[src/rtl/mul_appr_pipe.sv]
// -----------------------------------------------------------------------------
// mul_appr_pipe
//
// Pipelined WIDTH x WIDTH multiplier with per-operation selection of exact or
// lower-part-OR approximate mode. Signed operands are multiplied as
// magnitudes, and the sign is applied at the end with a conditional
// two's-complement negate.
//
// In approximate mode the partial-product columns below APPR_BITS are not
// added. Each of those columns is the OR of its row bits. The columns at or
// above APPR_BITS are summed exactly, and no carry enters them from below.
//
// Pipeline (fixed three stages, one global stall signal):
//   S1  operand magnitudes, sign of result, mode, tag
//   S2  exact high-column sum and low-column OR vector
//   S3  combined product after the conditional negate (drives out/out_tag)
//
// Ports:
//   clk        rising-edge clock
//   rst        synchronous, active-high reset
//   in_valid   operation presented
//   in_ready   operation accepted this cycle (== adv, combinational on out_ready)
//   A, B       WIDTH-bit operands
//   in_signed  1: operands are two's complement, 0: unsigned
//   in_appr    1: approximate mode, 0: exact
//   in_tag     opaque TAG_W-bit tag carried with the operation
//   out_valid  result presented
//   out_ready  consumer accepts the result
//   out        2*WIDTH-bit product
//   out_tag    tag of the operation currently in out
//   appr_cnt   approximate-mode results delivered since reset (saturating)
// -----------------------------------------------------------------------------
module mul_appr_pipe #(
    parameter int WIDTH     = 16,
    parameter int APPR_BITS = 16,
    parameter int TAG_W     = 4
) (
    input  logic               clk,
    input  logic               rst,
    input  logic               in_valid,
    output logic               in_ready,
    input  logic [WIDTH-1:0]   A,
    input  logic [WIDTH-1:0]   B,
    input  logic               in_signed,
    input  logic               in_appr,
    input  logic [TAG_W-1:0]   in_tag,
    output logic               out_valid,
    input  logic               out_ready,
    output logic [2*WIDTH-1:0] out,
    output logic [TAG_W-1:0]   out_tag,
    output logic [31:0]        appr_cnt
);

    localparam int PW = 2 * WIDTH;

    // Columns that are OR-ed instead of added when approximate mode is selected.
    localparam logic [PW-1:0] LO_MASK = PW'((65'd1 << APPR_BITS) - 65'd1);

    // Global advance: the whole pipeline moves when the output slot is empty
    // or is being drained this cycle. Bubbles are kept in place.
    logic adv;

    assign adv      = !out_valid || out_ready;
    assign in_ready = adv;

    // ---------------------------------------------------------------- S1 input
    logic [WIDTH-1:0] a_mag;
    logic [WIDTH-1:0] b_mag;
    logic             in_neg;

    // The most negative value negates to itself. Read as unsigned, that is
    // exactly its magnitude 2^(WIDTH-1).
    assign a_mag  = (in_signed && A[WIDTH-1]) ? -A : A;
    assign b_mag  = (in_signed && B[WIDTH-1]) ? -B : B;
    assign in_neg = in_signed && (A[WIDTH-1] ^ B[WIDTH-1]);

    logic             s1_valid;
    logic [WIDTH-1:0] s1_a_mag;
    logic [WIDTH-1:0] s1_b_mag;
    logic             s1_neg;
    logic             s1_appr;
    logic [TAG_W-1:0] s1_tag;

    // ------------------------------------------------ S2 column-split reduction
    logic [PW-1:0] col_mask;
    logic [PW-1:0] row;
    logic [PW-1:0] hi_sum;
    logic [PW-1:0] lo_or;

    // NOTE: combinational blocks use blocking assignments and give every
    // target a default first, so the loop accumulates in order and no latch
    // is inferred.
    always_comb begin
        col_mask = s1_appr ? LO_MASK : '0;
        row      = '0;
        hi_sum   = '0;
        lo_or    = '0;
        for (int i = 0; i < WIDTH; i++) begin
            row    = s1_b_mag[i] ? (PW'(s1_a_mag) << i) : '0;
            hi_sum = hi_sum + (row & ~col_mask);
            lo_or  = lo_or | (row & col_mask);
        end
    end

    logic             s2_valid;
    logic [PW-1:0]    s2_hi;
    logic [PW-1:0]    s2_lo;
    logic             s2_neg;
    logic             s2_appr;
    logic [TAG_W-1:0] s2_tag;

    // ------------------------------------------------------- S3 combine/negate
    logic [PW-1:0] p_comb;
    logic [PW-1:0] result;

    // The two parts occupy disjoint columns, so OR-ing them is the same as
    // adding them. In exact mode the low vector is all zero.
    assign p_comb = s2_hi | s2_lo;
    assign result = s2_neg ? -p_comb : p_comb;

    logic out_appr;

    // -------------------------------------------------- control and outputs
    // NOTE: sequential state uses non-blocking assignments only, so every
    // stage samples the previous value of its upstream stage.
    always_ff @(posedge clk) begin
        if (rst) begin
            s1_valid  <= 1'b0;
            s2_valid  <= 1'b0;
            out_valid <= 1'b0;
            out       <= '0;
            out_tag   <= '0;
            out_appr  <= 1'b0;
            appr_cnt  <= '0;
        end else begin
            if (out_valid && out_ready && out_appr && (appr_cnt != 32'hFFFF_FFFF))
                appr_cnt <= appr_cnt + 32'd1;

            if (adv) begin
                s1_valid  <= in_valid;
                s2_valid  <= s1_valid;
                out_valid <= s2_valid;
                // Bubbles leave out/out_tag at their last delivered value.
                if (s2_valid) begin
                    out      <= result;
                    out_tag  <= s2_tag;
                    out_appr <= s2_appr;
                end
            end
        end
    end

    // ------------------------------------------------------------ datapath
    // NOTE: the datapath registers have no reset. Their contents only matter
    // when the matching stage valid bit is set, and that bit is reset.
    always_ff @(posedge clk) begin
        if (adv) begin
            s1_a_mag <= a_mag;
            s1_b_mag <= b_mag;
            s1_neg   <= in_neg;
            s1_appr  <= in_appr;
            s1_tag   <= in_tag;

            s2_hi    <= hi_sum;
            s2_lo    <= lo_or;
            s2_neg   <= s1_neg;
            s2_appr  <= s1_appr;
            s2_tag   <= s1_tag;
        end
    end

endmodule
[config.mk]
export PLATFORM = asap7
export DESIGN_NAME = mul_appr_pipe
export DESIGN_NICKNAME = d
export VERILOG_FILES = /design/src/rtl/mul_appr_pipe.sv
export SDC_FILE = /design/constraint.sdc
export NUM_CORES = 1
export LEC_CHECK = 0
export ABC_AREA = 1
export ABC_CLOCK_PERIOD_IN_PS = 784
export BUFFER_PORTS_ARGS = -buffer_cell BUFx2_ASAP7_75t_R
export CAP_MARGIN = 20
export CORE_MARGIN = 1
export CORE_UTILIZATION = 45
export CORNER = TC
export CTS_BUF_LIST = BUFx8_ASAP7_75t_R
export DETAILED_ROUTE_END_ITERATION = 6
export GPL_TIMING_DRIVEN = 0
export PLACE_DENSITY_LB_ADDON = 0.05
export REMOVE_ABC_BUFFERS = 1
export SYNTH_ARGS = -nofsm -noshare
export SYNTH_HDL_FRONTEND = slang
export SYNTH_SLANG_ARGS = --single-unit
[constraint.sdc]
# times in ps, capacitances in fF
create_clock -name clk -period 784 [get_ports clk]
set_input_delay 39.2 -clock clk [delete_from_list [all_inputs] [get_ports clk]]
set_output_delay 39.2 -clock clk [all_outputs]
set_load 5 [all_outputs]
[asap7_excerpts/config.mk]
# From asap7/config.mk (excerpt)
# The design's config.mk overrides what is set with ?=.
export DONT_USE_CELLS          = *x1p*_ASAP7* *xp*_ASAP7*
export DONT_USE_CELLS          += SDF* ICG*
export PLACE_DENSITY ?= 0.60
export MIN_ROUTING_LAYER       ?= M2
export MIN_CLK_ROUTING_LAYER   ?= M4
export MAX_ROUTING_LAYER       ?= M7
[asap7_excerpts/tech.lef]
# From asap7/lef/asap7_tech_1x_201209.lef (excerpt)
LAYER M2
  TYPE ROUTING ;
  DIRECTION HORIZONTAL ;
  WIDTH 0.018 ;
  PITCH 0.045 0.036 ;
END M2
LAYER M3
  TYPE ROUTING ;
  DIRECTION VERTICAL ;
  PITCH 0.036 ;
  WIDTH 0.018 ;
END M3
LAYER M4
  TYPE ROUTING ;
  DIRECTION HORIZONTAL ;
  PITCH 0.048 ;
  WIDTH 0.024 ;
END M4
LAYER M5
  TYPE ROUTING ;
  DIRECTION VERTICAL ;
  PITCH 0.048 ;
  WIDTH 0.024 ;
END M5
LAYER M6
  TYPE ROUTING ;
  DIRECTION HORIZONTAL ;
  PITCH 0.064 ;
  WIDTH 0.032 ;
END M6
LAYER M7
  TYPE ROUTING ;
  DIRECTION VERTICAL ;
  PITCH 0.064 ;
  WIDTH 0.032 ;
  TYPE ROUTING ;
  DIRECTION VERTICAL ;
END M7
# From asap7/lef/asap7sc7p5t_28_R_1x_220121a.lef (excerpt)
SITE asap7sc7p5t
  CLASS CORE ;
  SIZE 0.054 BY 0.270 ;
END asap7sc7p5t
[asap7_excerpts/setRC.tcl]
# From asap7/setRC.tcl (excerpt)
# Resistance in kohm and capacitance in fF, per um of wire. Final timing uses extracted values instead.
set_layer_rc -layer M2 -resistance 4.62311E-02 -capacitance 1.84542E-01
set_layer_rc -layer M3 -resistance 3.63251E-02 -capacitance 1.53955E-01
set_layer_rc -layer M4 -resistance 2.03083E-02 -capacitance 1.89434E-01
set_layer_rc -layer M5 -resistance 1.93005E-02 -capacitance 1.71593E-01
set_layer_rc -layer M6 -resistance 1.18619E-02 -capacitance 1.76146E-01
set_layer_rc -layer M7 -resistance 1.25311E-02 -capacitance 1.47030E-01
set_wire_rc -signal -resistance 3.23151E-02 -capacitance 1.73323E-01
set_wire_rc -clock -resistance 5.13971E-02 -capacitance 1.44549E-01
[asap7_excerpts/cells.lib]
/* An excerpt, not the whole library; the values are those that the flow read. It holds, for a
   selection of cell families, the type with the most total area after synthesis (run 1). Some cells
   of the worst setup path after synthesis (run 1) are included. Delay tables are given for some
   arcs of that path, cut to the rows and columns near its slews and loads. Where several tables fit
   an arc's edges, the slowest sets its delay; tables that set no delay on this path are left out.
   Units and nominal conditions, the same in each file, are given once. Everything else is left out.
   */
/* asap7/lib/NLDM/asap7sc7p5t_AO_RVT_TT_nldm_211120.lib.gz */
library (asap7sc7p5t_AO_RVT_TT_nldm_211120) {
  delay_model : table_lookup;
  capacitive_load_unit (1,ff);
  leakage_power_unit : "1pW";
  time_unit : "1ps";
  voltage_unit : "1V";
  input_threshold_pct_fall : 50;
  input_threshold_pct_rise : 50;
  nom_temperature : 25;
  nom_voltage : 0.7;
  output_threshold_pct_fall : 50;
  output_threshold_pct_rise : 50;
  slew_lower_threshold_pct_fall : 10;
  slew_lower_threshold_pct_rise : 10;
  slew_upper_threshold_pct_fall : 90;
  slew_upper_threshold_pct_rise : 90;
  operating_conditions (PVT_0P7V_25C) {
    process : 1;
    temperature : 25;
    voltage : 0.7;
  }
  lu_table_template (delay_template_7x7_x1) {
    variable_1 : input_net_transition;
    variable_2 : total_output_net_capacitance;
  }
  cell (AOI21x1_ASAP7_75t_R) {
    area : 0.11664;
    pin (Y) {
      direction : output;
      function : "(!A1 * !B) + (!A2 * !B)";
      timing () {
        related_pin : "A2";
        timing_sense : negative_unate;
        timing_type : combinational;
        cell_rise (delay_template_7x7_x1) {
          index_1 ("10, 20, 40");
          index_2 ("0.72, 1.44, 2.88");
          values ( \
            "11.6247, 14.4887, 20.0967", \
            "14.1163, 17.1697, 22.8172", \
            "17.6764, 21.3561, 27.8388" \
          );
        }
      }
    }
    pin (A1) {
      direction : input;
      capacitance : 1.11252;
    }
    pin (A2) {
      direction : input;
      capacitance : 0.963289;
    }
    pin (B) {
      direction : input;
      capacitance : 1.13437;
    }
  }
}
/* asap7/lib/NLDM/asap7sc7p5t_INVBUF_RVT_TT_nldm_220122.lib.gz */
library (asap7sc7p5t_INVBUF_RVT_TT_nldm_211120) {
  lu_table_template (delay_template_7x7_x1) {
    variable_1 : input_net_transition;
    variable_2 : total_output_net_capacitance;
  }
  cell (BUFx6f_ASAP7_75t_R) {
    area : 0.1458;
    pin (Y) {
      direction : output;
      function : "A";
      timing () {
        related_pin : "A";
        timing_sense : positive_unate;
        timing_type : combinational;
        cell_rise (delay_template_7x7_x1) {
          index_1 ("20, 40");
          index_2 ("5.76, 11.52, 23.04");
          values ( \
            "22.1322, 26.3731, 34.3126", \
            "27.1907, 31.4782, 39.4574" \
          );
        }
      }
    }
    pin (A) {
      direction : input;
      capacitance : 1.20287;
    }
  }
  cell (INVx1_ASAP7_75t_R) {
    area : 0.04374;
    leakage_power () {
      value : 51.1588;
    }
    pin (Y) {
      direction : output;
      function : "!A";
      timing () {
        related_pin : "A";
        timing_sense : negative_unate;
        timing_type : combinational;
        cell_rise (delay_template_7x7_x1) {
          index_1 ("10, 20, 40");
          index_2 ("1.44, 2.88, 5.76");
          values ( \
            "11.6159, 17.3129, 28.738", \
            "15.2686, 21.1646, 32.4575", \
            "20.6986, 28.2361, 39.9619" \
          );
        }
      }
    }
    pin (A) {
      direction : input;
      capacitance : 0.619928;
    }
  }
}
/* asap7/lib/NLDM/asap7sc7p5t_SEQ_RVT_TT_nldm_220123.lib */
library (asap7sc7p5t_SEQ_RVT_TT_nldm_220123) {
  lu_table_template (delay_template_7x7) {
    variable_1 : input_net_transition;
    variable_2 : total_output_net_capacitance;
  }
  cell (DFFHQNx1_ASAP7_75t_R) {
    area : 0.2916;
    leakage_power () {
      value : 229.737;
    }
    pin (QN) {
      direction : output;
      function : "IQN";
      timing () {
        related_pin : "CLK";
        timing_sense : non_unate;
        timing_type : rising_edge;
        cell_rise (delay_template_7x7) {
          index_1 ("5, 10");
          index_2 ("0.72, 1.44, 2.88");
          values ( \
            "46.8856, 51.7585, 59.6949", \
            "48.6113, 53.4897, 61.4278" \
          );
        }
      }
    }
    pin (CLK) {
      direction : input;
      capacitance : 0.474736;
    }
    pin (D) {
      direction : input;
      capacitance : 0.558822;
    }
    ff (IQN,IQNN) {
      clocked_on : "CLK";
      next_state : "!D";
    }
  }
}
/* asap7/lib/NLDM/asap7sc7p5t_SIMPLE_RVT_TT_nldm_211120.lib.gz */
library (asap7sc7p5t_SIMPLE_RVT_TT_nldm_211120) {
  lu_table_template (delay_template_7x7_x1) {
    variable_1 : input_net_transition;
    variable_2 : total_output_net_capacitance;
  }
  cell (FAx1_ASAP7_75t_R) {
    area : 0.20412;
    leakage_power () {
      value : 212.189;
    }
    pin (CON) {
      direction : output;
      function : "(!A * !B) + (!A * !CI) + (!B * !CI)";
      timing () {
        related_pin : "B";
        timing_sense : negative_unate;
        timing_type : combinational;
        when : "(!A * CI)";
        cell_rise (delay_template_7x7_x1) {
          index_1 ("20, 40");
          index_2 ("0.72, 1.44");
          values ( \
            "25.1712, 31.0582", \
            "31.3969, 37.3889" \
          );
        }
      }
    }
    pin (SN) {
      direction : output;
      function : "(A * B * !CI) + (A * !B * CI) + (!A * B * CI) + (!A * !B * !CI)";
    }
    pin (A) {
      direction : input;
      capacitance : 1.82696;
    }
    pin (B) {
      direction : input;
      capacitance : 1.99671;
    }
    pin (CI) {
      direction : input;
      capacitance : 1.49446;
    }
  }
  cell (NOR2x1_ASAP7_75t_R) {
    area : 0.08748;
    leakage_power () {
      value : 82.0628;
    }
    pin (Y) {
      direction : output;
      function : "(!A * !B)";
    }
    pin (A) {
      direction : input;
      capacitance : 1.00136;
    }
    pin (B) {
      direction : input;
      capacitance : 1.01718;
    }
  }
  cell (XOR2x2_ASAP7_75t_R) {
    area : 0.16038;
    leakage_power () {
      value : 239.295;
    }
    pin (Y) {
      direction : output;
      function : "(A * !B) + (!A * B)";
      timing () {
        related_pin : "A";
        timing_sense : negative_unate;
        timing_type : combinational;
        when : "B";
        cell_rise (delay_template_7x7_x1) {
          index_1 ("10, 20, 40");
          index_2 ("1.44, 2.88, 5.76");
          values ( \
            "33.7981, 37.603, 44.1245", \
            "37.0541, 40.8184, 47.3287", \
            "42.2355, 46.0374, 52.5525" \
          );
        }
      }
    }
    pin (A) {
      direction : input;
      capacitance : 0.920837;
    }
    pin (B) {
      direction : input;
      capacitance : 0.972031;
    }
  }
}
== Cells and area after synthesis (run 1), for the excerpt's cell types ==
{| class="wikitable"
|+ Cells by type
! cell type !! number !! area of all instances (sq um)
|-
| DFFHQNx1 || 164 || 47.822
|-
| XOR2x2 || 181 || 29.029
|-
| FAx1 || 138 || 28.169
|-
| NOR2x1 || 304 || 26.594
|-
| INVx1 || 457 || 19.989
|-
| AOI21x1 || 42 || 4.899
|-
| BUFx6f || 6 || 0.875
|-
| types not in the excerpt (36) || 1,055 || 102.702
|-
| all cells || 2,347 || 260.078
|}

== Worst setup path after synthesis (run 1), arc by arc ==
Ideal clock, no wire load.

* Path type: flip-flop to flip-flop
* Launch clock arrival: 0.0 ps

{| class="wikitable"
|+ Arcs
! cell type !! pins !! transitions !! input slew (ps) !! load capacitance (fF) !! arc delay (ps)
|-
| DFFHQNx1 || CLK -> QN || rise -> rise || 0.0 || 1.20 || 48.4
|-
| BUFx6f || A -> Y || rise -> rise || 22.5 || 6.25 || 23.1
|-
| BUFx2 || A -> Y || rise -> rise || 13.7 || 5.50 || 29.0
|-
| BUFx2 || A -> Y || rise -> rise || 27.8 || 5.25 || 32.7
|-
| BUFx2 || A -> Y || rise -> rise || 27.0 || 5.39 || 32.7
|-
| BUFx2 || A -> Y || rise -> rise || 27.6 || 5.46 || 33.0
|-
| AND3x1 || B -> Y || rise -> rise || 27.9 || 2.00 || 34.2
|-
| FAx1 || B -> SN || rise -> fall || 23.7 || 0.62 || 40.4
|-
| INVx1 || A -> Y || fall -> rise || 24.9 || 1.49 || 16.8
|-
| FAx1 || CI -> SN || rise -> rise || 19.6 || 2.48 || 70.1
|-
| INVx1 || A -> Y || rise -> fall || 79.6 || 1.96 || 27.0
|-
| NAND2x1 || A -> Y || fall -> rise || 30.6 || 2.48 || 26.8
|-
| (+4 left out) || - || - || - || - || -
|-
| INVx1 || A -> Y || rise -> fall || 31.8 || 2.00 || 18.3
|-
| FAx1 || B -> CON || fall -> rise || 20.6 || 0.62 || 24.6
|-
| INVx1 || A -> Y || rise -> fall || 33.3 || 2.14 || 19.3
|-
| AO21x1 || A2 -> Y || fall -> fall || 21.8 || 0.55 || 23.1
|-
| AO21x1 || A1 -> Y || fall -> fall || 8.8 || 1.47 || 24.0
|-
| AO21x1 || A1 -> Y || fall -> fall || 14.7 || 1.47 || 25.8
|-
| AO21x1 || A1 -> Y || fall -> fall || 14.7 || 2.43 || 29.4
|-
| AO21x1 || A1 -> Y || fall -> fall || 20.8 || 2.43 || 31.3
|-
| AOI21x1 || A2 -> Y || fall -> rise || 20.9 || 1.89 || 19.1
|-
| OAI21x1 || A2 -> Y || rise -> fall || 24.8 || 0.92 || 12.5
|-
| XOR2x2 || A -> Y || fall -> rise || 13.7 || 0.56 || 32.7
|-
| AO21x1 || A1 -> Y || rise -> rise || 9.0 || 0.56 || 17.0
|}

* Arrival: 774.8 ps
* Data required time: 764.0 ps
* Slack: -10.9 ps

==> results of run 1 <==
worst paths after layout:
path                                               end  slack, ps  depth (start not counted)
worst max-delay path               s2_hi[25]$_DFFE_PP_        -13                         24
worst min-delay path            s1_a_mag[15]$_DFFE_PP_          4                          3
worst max register to register     s2_hi[25]$_DFFE_PP_        -13                         24
worst min register to register     s2_tag[3]$_DFFE_PP_         50                          1
worst max-delay path, cell delays in order, from the launching register on:
cell,delay [ps]
DFFHQNx3,78
BUFx24,35
BUFx6f,22
AND3x1,21
XOR2x2,35
XOR2x2,29
FAx1,69
INVx1,19
FAx1,61
INVx1,27
FAx1,41
INVx1,19
FAx1,52
INVx1,20
AND2x2,25
XNOR2x2,36
INVx2,11
AND3x1,24
AO21x1,22
AO21x2,28
AO21x2,28
AOI21x1,16
OAI21x1,15
XOR2x2,28
AO21x1,20
cells in the mapped netlist, types with 3 or more instances:
cell and number:
AND2x2 177, AND3x1 96, AND4x1 26, AO21x1 197
AO221x1 3, AO22x1 9, AO32x1 52, AOI211x1 4
AOI21x1 42, AOI221x1 4, BUFx2 105, BUFx3 4
BUFx6f 6, DFFHQNx1 164, FAx1 138, INVx1 457
INVx2 8, NAND2x1 78, NAND2x2 8, NAND3x1 6
NOR2x1 304, NOR2x2 6, NOR3x1 4, OA211x2 6
OA21x2 91, OAI21x1 47, OAI22x1 6, OR2x2 6
OR3x1 36, OR4x1 14, OR5x1 13, XNOR2x2 33
XOR2x1 3, XOR2x2 181
through the flow:
stage | cell area, sq um | TNS, ps | instances | total power [mW] | utilization (%)
floorplan | 251 | -5609 | 2230 | 3.15 | -
global placement | 264 | -24012 | 2517 | 3.36 | 46.4
detailed placement | 267 | -2353 | 2527 | 3.38 | 47.0
CTS | 288 | -40.9 | 2675 | 3.76 | 50.5
global route | 290 | -364 | 2703 | 4.00 | 51.0
finish | 290 | -42.2 | 2703 | 3.82 | 51.0
cell families (layout without fill, tap and decap cells):
| kind of cell | after synthesis | in the layout | share of synthesized area [%] |
|---|---|---|---|
| adder cells (fa/ha/maj) | 140 | 140 | 10.9 |
| buffers and inverters | 583 | 763 | 11.4 |
| AO/OA/AOI/OAI | 462 | 462 | 18.4 |
| XOR/XNOR | 219 | 219 | 13.5 |
| flip-flops | 164 | 164 | 18.4 |
| AND/OR/NAND/NOR | 779 | 779 | 27.4 |
sequential cells by signal, summed over array words and instances (netlist names):
name       count
s1_b_mag      16
s2_valid       1
out_appr       1
s1_appr        1
s1_valid       1
s2_lo         16
s2_hi         32
out_valid      1
s2_tag         4
appr_cnt      32
s1_neg         1
s2_appr        1
s1_tag         4
out           32
s1_a_mag      16
s2_neg         1
out_tag        4
cell type report:
| cell class | instances | area (sq um) | area share [%] |
|---|---|---|---|
| Multi-Input combinational cell | 1600 | 183 | 63.0 |
| Timing Repair Buffer | 265 | 26.2 | 9.03 |
| Clock inverter | 15 | 3.72 | 1.28 |
| Clock buffer | 17 | 2.97 | 1.02 |
| Sequential cell | 164 | 48.4 | 16.7 |
| Tap cell | 176 | 5.13 | 1.77 |
| Inverter | 466 | 21.1 | 7.28 |
metal layers:
metal	share of wire, %	up-vias	track usage (%)
M3	48	1079	22.6
M7	0	-	0
M6	0	0	0
M1	-	7404	-
M4	10	119	2.87
M2	40	10600	26.7
M5	2.2	0	2.40
layout by cell type, fill, tap and decap left out, types with 29 or more instances in the layout:
cell type  netlist  layout
NAND2x1         78      78
BUFx3            4      95
INVx1          457     431
NOR2x1         304     304
AND2x2         177     176
OA21x2          91      91
AOI21x1         42      42
AND3x1          96      95
OAI21x1         47      47
DFFHQNx1       164     131
DFFHQNx2         0      29
XNOR2x2         33      33
AO32x1          52      52
XOR2x2         181     181
AO21x1         197     194
FAx1           138     138
OR3x1           36      36
BUFx2          105     129
report_power, final:
part / switching (mW) / total [mW] / internal [mW]
logic: 1.50 / 3.18 / 1.68
clock network: 0.125 / 0.216 / 0.0908
registers: 0.0437 / 0.422 / 0.378
what timing repair did:
action	4_1_cts	5_1_grt
setup endpoints to repair	21	15
pin swaps	35	34
gates resized for setup	73	6
hold endpoints to repair	12	0
setup buffers	93	29
hold buffers	18	0
gates cloned	5	0
==> flow_summary.ini, run 1 <==
[sta]
fin_skew_ps = 8.57
final-max-slew-violation-count = 0
worst_slew_pin_slew_ps = 270
hold_viol = 0
fmax_mhz = 1250
final.setup.worst_slack_ps = -13.2
min_period_over_period_pct = 102
period_minus_slack_ps = 797
setup_viol = 7
relSlewSlack_pct = 15.8
grt_setup_unrepaired = yes
hold_slack_ps = 3.62

[cells_and_area]
layout-drive-gt1-share_pct = 34.9
nets = 2694
fillCellCount = 3230
antenna_cells = 0
syn_to_final_growth_pct = 11.6

[synth]
netlist.area_leader.share_pct = 18.4
synthCells = 2347
ys_ff_latch = 164
ys_types = 43
synth_area_per_cell_sq_um = 0.111
synthTopCellsByArea = DFFHQNx1 (18%), XOR2x2 (11%), FAx1 (11%), NOR2x1 (10%), INVx1 (7.7%)
yosysSeqAreaShare_pct = 18.4
synth_warnings = 1
synth_flop_cell = DFFHQNx1
syn-cell-area_sq_um = 260
synth_largest_area_cell = DFFHQNx1
postSynth.asyncResetShare_pct = 0

[setup_path]
cp.arrival_ps = 863
r2r-start = s1_appr$_DFFE_PP_
cp-end-kind = flop
critical_path_class = flop to flop
required_ps = 850
start_kind = flop
cp_max_fo = 7
critPathLaunch = s1_appr$_DFFE_PP_

[power_and_ir_drop]
power_density_nw_per_um2 = 13200
p_leak_nw = 247
peakVddDrop_mv = 9.98

[global_route]
grt_first_pass_wirelength_microns = 9540
grt_pass1_vias = 17800
track_usage_pct = 11.2
grt_max_degree = 43
overflow = 0

[detailed_routing]
via_per_inst = 7.09
post-route-drc-count = 0
drtIter0Drc = 388
dr.pass1.iters = 4
wl_microns = 6210
routedWlPerCell_microns = 2.30
wl_m2_microns = 2460
vias = 19200
ant_nets = 0
wl_m4_microns = 621
wl_m3_microns = 3000

[placement]
dp_hpwl_microns = 4660
pre_cts_slack_ps = -180
place.port_buffers = 111
place_congestion = 0.592

[clock_network]
clock_sinks = 164
htreeDepth = 4
clk_pin_slew_ps = 21
cts_tree = done
ctsRootBufferMaster = BUFx8
clockBufferDepth = 2
cts_buffers = 17
insertion_delay_ps = 75

[floorplanning]
io_pins = 112
die_h_microns = 26.0
initial_core_util_pct = 45.7
die_w_microns = 26.0
coreArea_sq_um = 570
rows = 88
dieArea_sq_um = 678

[job]
max_cap_violations = 0

[status]
failed_checks = setup timing
status = finished, violations left

[hold_path]
min_from = in_signed
hp-class = input port to flop
(Power assumes the default switching activity.)
==> inputs of run 2 (changes only) <==
--- a/config.mk
+++ b/config.mk
@@ -5,8 +5,6 @@
 export SDC_FILE = /design/constraint.sdc
 export NUM_CORES = 1
 export LEC_CHECK = 0
-export ABC_AREA = 1
-export ABC_CLOCK_PERIOD_IN_PS = 784
 export BUFFER_PORTS_ARGS = -buffer_cell BUFx2_ASAP7_75t_R
 export CAP_MARGIN = 20
 export CORE_MARGIN = 1
==> flow_summary.ini, run 2 <==
[floorplanning]
rows = 88
die_h_microns = 25.9
coreArea_sq_um = 568
die_w_microns = 25.9
initial_core_util_pct = 45.4
io_pins = 112
dieArea_sq_um = 673

[sta]
fmax_mhz = 1260
hold_slack_ps = 5.68
final.setup.worst_slack_ps = -8.27
worst_slew_pin_slew_ps = 213
hold_viol = 0
relSlewSlack_pct = 33.4
period_minus_slack_ps = 792
min_period_over_period_pct = 101
final-max-slew-violation-count = 0
fin_skew_ps = 10.0
grt_setup_unrepaired = yes
setup_viol = 5

[cells_and_area]
final_common_cell = INVx1
final_cell_mix = INVx1 (337), NOR2x1 (290), XNOR2x2 (185)
nets = 2612
antenna_cells = 0
top_regs = appr_cnt x32, out x32, s2_hi x32
syn_to_final_growth_pct = 14.3
multi_input_area_sq_um = 187
fillCellCount = 3141
regArea_sq_um = 48.7
layout-drive-gt1-share_pct = 43.1
post-route-cell-area_sq_um = 295

[clock_network]
ctsRootBufferMaster = BUFx8
clk_pin_slew_ps = 22
htreeDepth = 4
cts_buffers = 17
cts_tree = done
insertion_delay_ps = 74
clock_sinks = 164
clockBufferDepth = 2

[synth]
synth_area_per_cell_sq_um = 0.117
synthCells = 2210
netlist.area_leader.share_pct = 18.5
synth_common_cells = INVx1 (341), NOR2x1 (301), XNOR2x2 (185), DFFHQNx1 (164), AND2x2 (149)
yosysSeqAreaShare_pct = 18.5
ys_types = 42
synth_warnings = 1
synth_most_common_cell = INVx1
ys_ff_latch = 164
synth_flop_cell = DFFHQNx1
postSynth.asyncResetShare_pct = 0
syn-cell-area_sq_um = 258
synth_largest_area_cell = DFFHQNx1
synthTopCellsByArea = DFFHQNx1 (19%), XNOR2x2 (11%), FAx1 (11%), NOR2x1 (10%), INVx1 (5.8%)

[detailed_routing]
wl_microns = 5840
routedWlPerCell_microns = 2.23
wl_m4_microns = 458
via_per_inst = 7.03
drtIter0Drc = 426
wl_m2_microns = 2470
ant_nets = 0
vias = 18400
dr.pass1.iters = 4
post-route-drc-count = 0
wl_m3_microns = 2790

[setup_path]
r2r-start = s1_b_mag[7]$_DFFE_PP_
cp-end-kind = flop
start_kind = flop
r2r_slack_ps = -8
critical_path_class = flop to flop
critPathLaunch = s1_b_mag[7]$_DFFE_PP_
ff2ff_path_depth = 22
cp.arrival_ps = 849
required_ps = 841
cp_max_fo = 7
r2r-end = s2_hi[29]$_DFFE_PP_

[placement]
place.port_buffers = 111
dp_hpwl_microns = 3980
placed_cell_area_sq_um = 265
place_congestion = 0.568

[hold_path]
whs_path_depth = 3
min_to = s1_tag[3]$_DFFE_PP_
min_from = in_tag[3]
hp-class = input port to flop

[global_route]
grt_first_pass_wirelength_microns = 9040
grt_max_degree = 57
grt_pass1_vias = 17000
track_usage_pct = 10.6
overflow = 0

[power_and_ir_drop]
peakVddDrop_mv = 10.8
p_leak_nw = 254
power_density_nw_per_um2 = 13400

[status]
status = finished, violations left
failed_checks = setup timing

[job]
max_cap_violations = 0
-- run 2: layer usage --
layer  share of wire [%]  GRT usage, %
M7                     0             0
M6                     0             0
M5                   2.2          2.09
M4                   7.8          2.49
M3                    48          20.7
M2                    42          26.2
-- run 2: cell type report --
class                   count  share of cell area (%)
multi-input cells        1582                    63.5
flip-flops and latches    164                    16.5
repair buffers            326                    11.0
inverters                 341                    5.10
well taps                 176                    1.74
clock inverters            15                    1.14
clock buffers              17                    1.01
-- run 2: through the flow --
stage	total power, mW	worst slack [ps]	utilization [%]	cells	TNS, ps
final	3.95	-8.27	51.9	2621	-14.9
after global routing	4.13	-38.7	51.9	2621	-346
after CTS	3.83	-14.1	51.3	2591	-34.7
after detailed placement	3.34	-260	46.5	2383	-4015
after global placement	3.32	-538	46.1	2374	-30480
after floorplan	3.10	-233	-	2087	-7450
-- run 2: worst max-delay path by stage --
stage / end / slack, ps / depth (start not counted)
final: s2_hi[29]$_DFFE_PP_ / -8 / 22
after global routing: s2_hi[29]$_DFFE_PP_ / -39 / 22
after CTS: s2_hi[30]$_DFFE_PP_ / -14 / 23
after detailed placement: s2_hi[30]$_DFFE_PP_ / -260 / 21
after global placement: s2_lo[9]$_DFFE_PP_ / -538 / 6
after floorplan: s2_hi[30]$_DFFE_PP_ / -233 / 20
-- run 2: kinds of logic (layout without fill, tap and decap cells) --
| kind of cell | after synthesis | in the layout | share of synthesized area [%] |
|---|---|---|---|
| compound gates | 311 | 311 | 13.4 |
| xor+xnor | 267 | 267 | 16.6 |
| fa+ha+maj | 202 | 202 | 14.2 |
| buf+inv | 464 | 699 | 9.35 |
| flops | 164 | 164 | 18.5 |
| simple gates | 802 | 802 | 27.9 |
-- run 2: timing repair --
action	CTS	global route
gates cloned	1	0
endpoints found under the hold margin	9	0
pin swaps	46	48
hold buffers	10	0
setup buffers	165	28
resized for setup	87	10
endpoints found under the setup margin	21	15
-- run 2: report_power, final --
group	leakage [nW]	switching [mW]	internal (mW)	total, mW
registers	40.2	0.0439	0.374	0.418
logic	207	1.54	1.79	3.33
clock network	6.25	0.115	0.0873	0.202
total	254	1.70	2.25	3.95
-- run 2: critical path, cell delays in order, from the launching register on --
cell and delay (ps):
DFFHQNx3 83, BUFx12f 29, BUFx12f 20, OA22x2 28
OA33x2 38, NOR2x1 15, FAx1 42, INVx1 20
FAx1 48, INVx1 23, FAx1 50, INVx1 21
FAx1 74, BUFx3 29, XOR2x2 39, XNOR2x2 39
NAND2x1 12, AO211x2 27, AO21x2 25, AO21x1 26
AO211x2 34, AND4x1 30, AO221x1 21
==> inputs of run 3 (changes only) <==
--- a/config.mk
+++ b/config.mk
@@ -7,7 +7,7 @@
 export LEC_CHECK = 0
 export BUFFER_PORTS_ARGS = -buffer_cell BUFx2_ASAP7_75t_R
 export CAP_MARGIN = 20
-export CORE_MARGIN = 1
+export CORE_MARGIN = 1.5
 export CORE_UTILIZATION = 45
 export CORNER = TC
 export CTS_BUF_LIST = BUFx8_ASAP7_75t_R
==> flow_summary.ini, run 3 (same netlist as run 2, synthesis figures left out) <==
[clock_network]
cts_buffers = 17
cts_tree = done
ctsRootBufferMaster = BUFx8
clk_pin_slew_ps = 21
clock_sinks = 164
htreeDepth = 4
clockBufferDepth = 2
insertion_delay_ps = 74

[floorplanning]
coreArea_sq_um = 568
initial_core_util_pct = 45.4
die_w_microns = 26.9
rows = 88
dieArea_sq_um = 726
io_pins = 112
die_h_microns = 26.9

[placement]
place_congestion = 0.561
place.port_buffers = 111
dp_hpwl_microns = 4020
placed_cell_area_sq_um = 265

[cells_and_area]
final_cell_mix = INVx1 (335), NOR2x1 (288), XNOR2x2 (185)
layout-drive-gt1-share_pct = 43.8
antenna_cells = 0
nets = 2635
final_common_cell = INVx1
syn_to_final_growth_pct = 14.9
post-route-cell-area_sq_um = 296
top_regs = appr_cnt x32, out x32, s2_hi x32

[sta]
grt_setup_unrepaired = yes
final.setup.worst_slack_ps = -10.2
worst_slew_pin_slew_ps = 213
final-max-slew-violation-count = 0
min_period_over_period_pct = 101
setup_viol = 7
hold_viol = 0
fin_skew_ps = 10.2
relSlewSlack_pct = 33.5
fmax_mhz = 1260
period_minus_slack_ps = 794
hold_slack_ps = 5.66

[setup_path]
critical_path_class = flop to flop
required_ps = 839
cp.arrival_ps = 850
cp_max_fo = 4
start_kind = flop
cp-end-kind = flop

[power_and_ir_drop]
power_mw = 3.96
peakVddDrop_mv = 9.56
power_density_nw_per_um2 = 13400
p_leak_nw = 258

[global_route]
grt_max_degree = 57
overflow = 0
grt_first_pass_wirelength_microns = 9210
track_usage_pct = 9.92
grt_pass1_vias = 17100

[detailed_routing]
vias = 18600
drtIter0Drc = 375
wl_microns = 5950
via_per_inst = 7.02
dr.pass1.iters = 6
post-route-drc-count = 0
routedWlPerCell_microns = 2.25
ant_nets = 0

[status]
failed_checks = setup timing
status = finished, violations left

[job]
max_cap_violations = 0

[hold_path]
hp-class = input port to flop
[run 3: cell count changes in the layout (fill, tap and decap cells not counted), sizes merged]
cell,delta
CKINVDC,-5
INV,+4
BUF,+24
[run 3: layout make-up]
cell class                 count  area, sq um
inverter                     341         15.1
fill                        3155          272
multi-input combinational   1582          187
clock inverter                14         2.07
tap                          176         5.13
sequential                   164         48.7
timing repair buffer         349         34.9
clock buffer                  18         3.15
[run 3: report_power, final]
part	switching, mW	internal (mW)	total (mW)	leakage [nW]
registers	0.0423	0.374	0.416	40.2
clock network	0.109	0.0884	0.197	6.09
logic	1.53	1.81	3.35	211
[run 3: final timing paths]
path | start | end | slack, ps | cells after the start
setup / recovery | s1_a_mag[8]$_DFFE_PP_ | s2_hi[29]$_DFFE_PP_ | -10 | 22
hold reg to reg | s2_lo[13]$_DFFE_PP_ | s2_lo[13]$_DFFE_PP_ | 51 | 1
setup reg to reg | s1_a_mag[8]$_DFFE_PP_ | s2_hi[29]$_DFFE_PP_ | -10 | 22
hold / removal | B[0] | s1_b_mag[0]$_DFFE_PP_ | 6 | 3
[run 3: timing repair]
action | CTS | global route
setup endpoints to repair | 21 | 14
setup buffers | 180 | 35
pin swaps | 58 | 49
hold endpoints to repair | 9 | 0
cloned | 2 | 0
hold buffers | 10 | 0
resized for setup | 95 | 9
[run 3: critical path, stage by stage, from the launching register on]
cell      delay, ps
DFFHQNx3         81
BUFx3            31
NOR2x1           20
XNOR2x2          40
XNOR2x2          29
AND2x4           20
FAx1             39
INVx1            18
FAx1             44
INVx1            21
FAx1             48
INVx1            23
FAx1             71
BUFx3            29
XOR2x2           39
XNOR2x2          40
NAND2x1          12
AO211x2          26
AO21x1           27
AO21x1           30
AO211x2          35
AND4x1           30
AO221x1          21
[run 3: metal layers]
| layer | share of wire [%] | wire length (microns) | GRT usage (%) |
|---|---|---|---|
| M7 | 0 | 0 | 0 |
| M6 | 0 | 0 | 0 |
| M5 | 1.5 | 87 | 1.47 |
| M4 | 8.5 | 507 | 2.35 |
| M3 | 48 | 2860 | 19.8 |
| M2 | 42 | 2500 | 24.4 |
[run 3: through the flow]
| step | util (%) | worst slack, ps | TNS, ps | std cells |
|---|---|---|---|---|
| floorplan | - | -233 | -7450 | 2087 |
| global route | 52.2 | -41.2 | -412 | 2644 |
| global placement | 46.1 | -546 | -30852 | 2374 |
| finish | 52.2 | -10.2 | -29.6 | 2644 |
| detailed placement | 46.5 | -263 | -4058 | 2383 |
| CTS | 51.4 | -3.03 | -5.26 | 2607 |
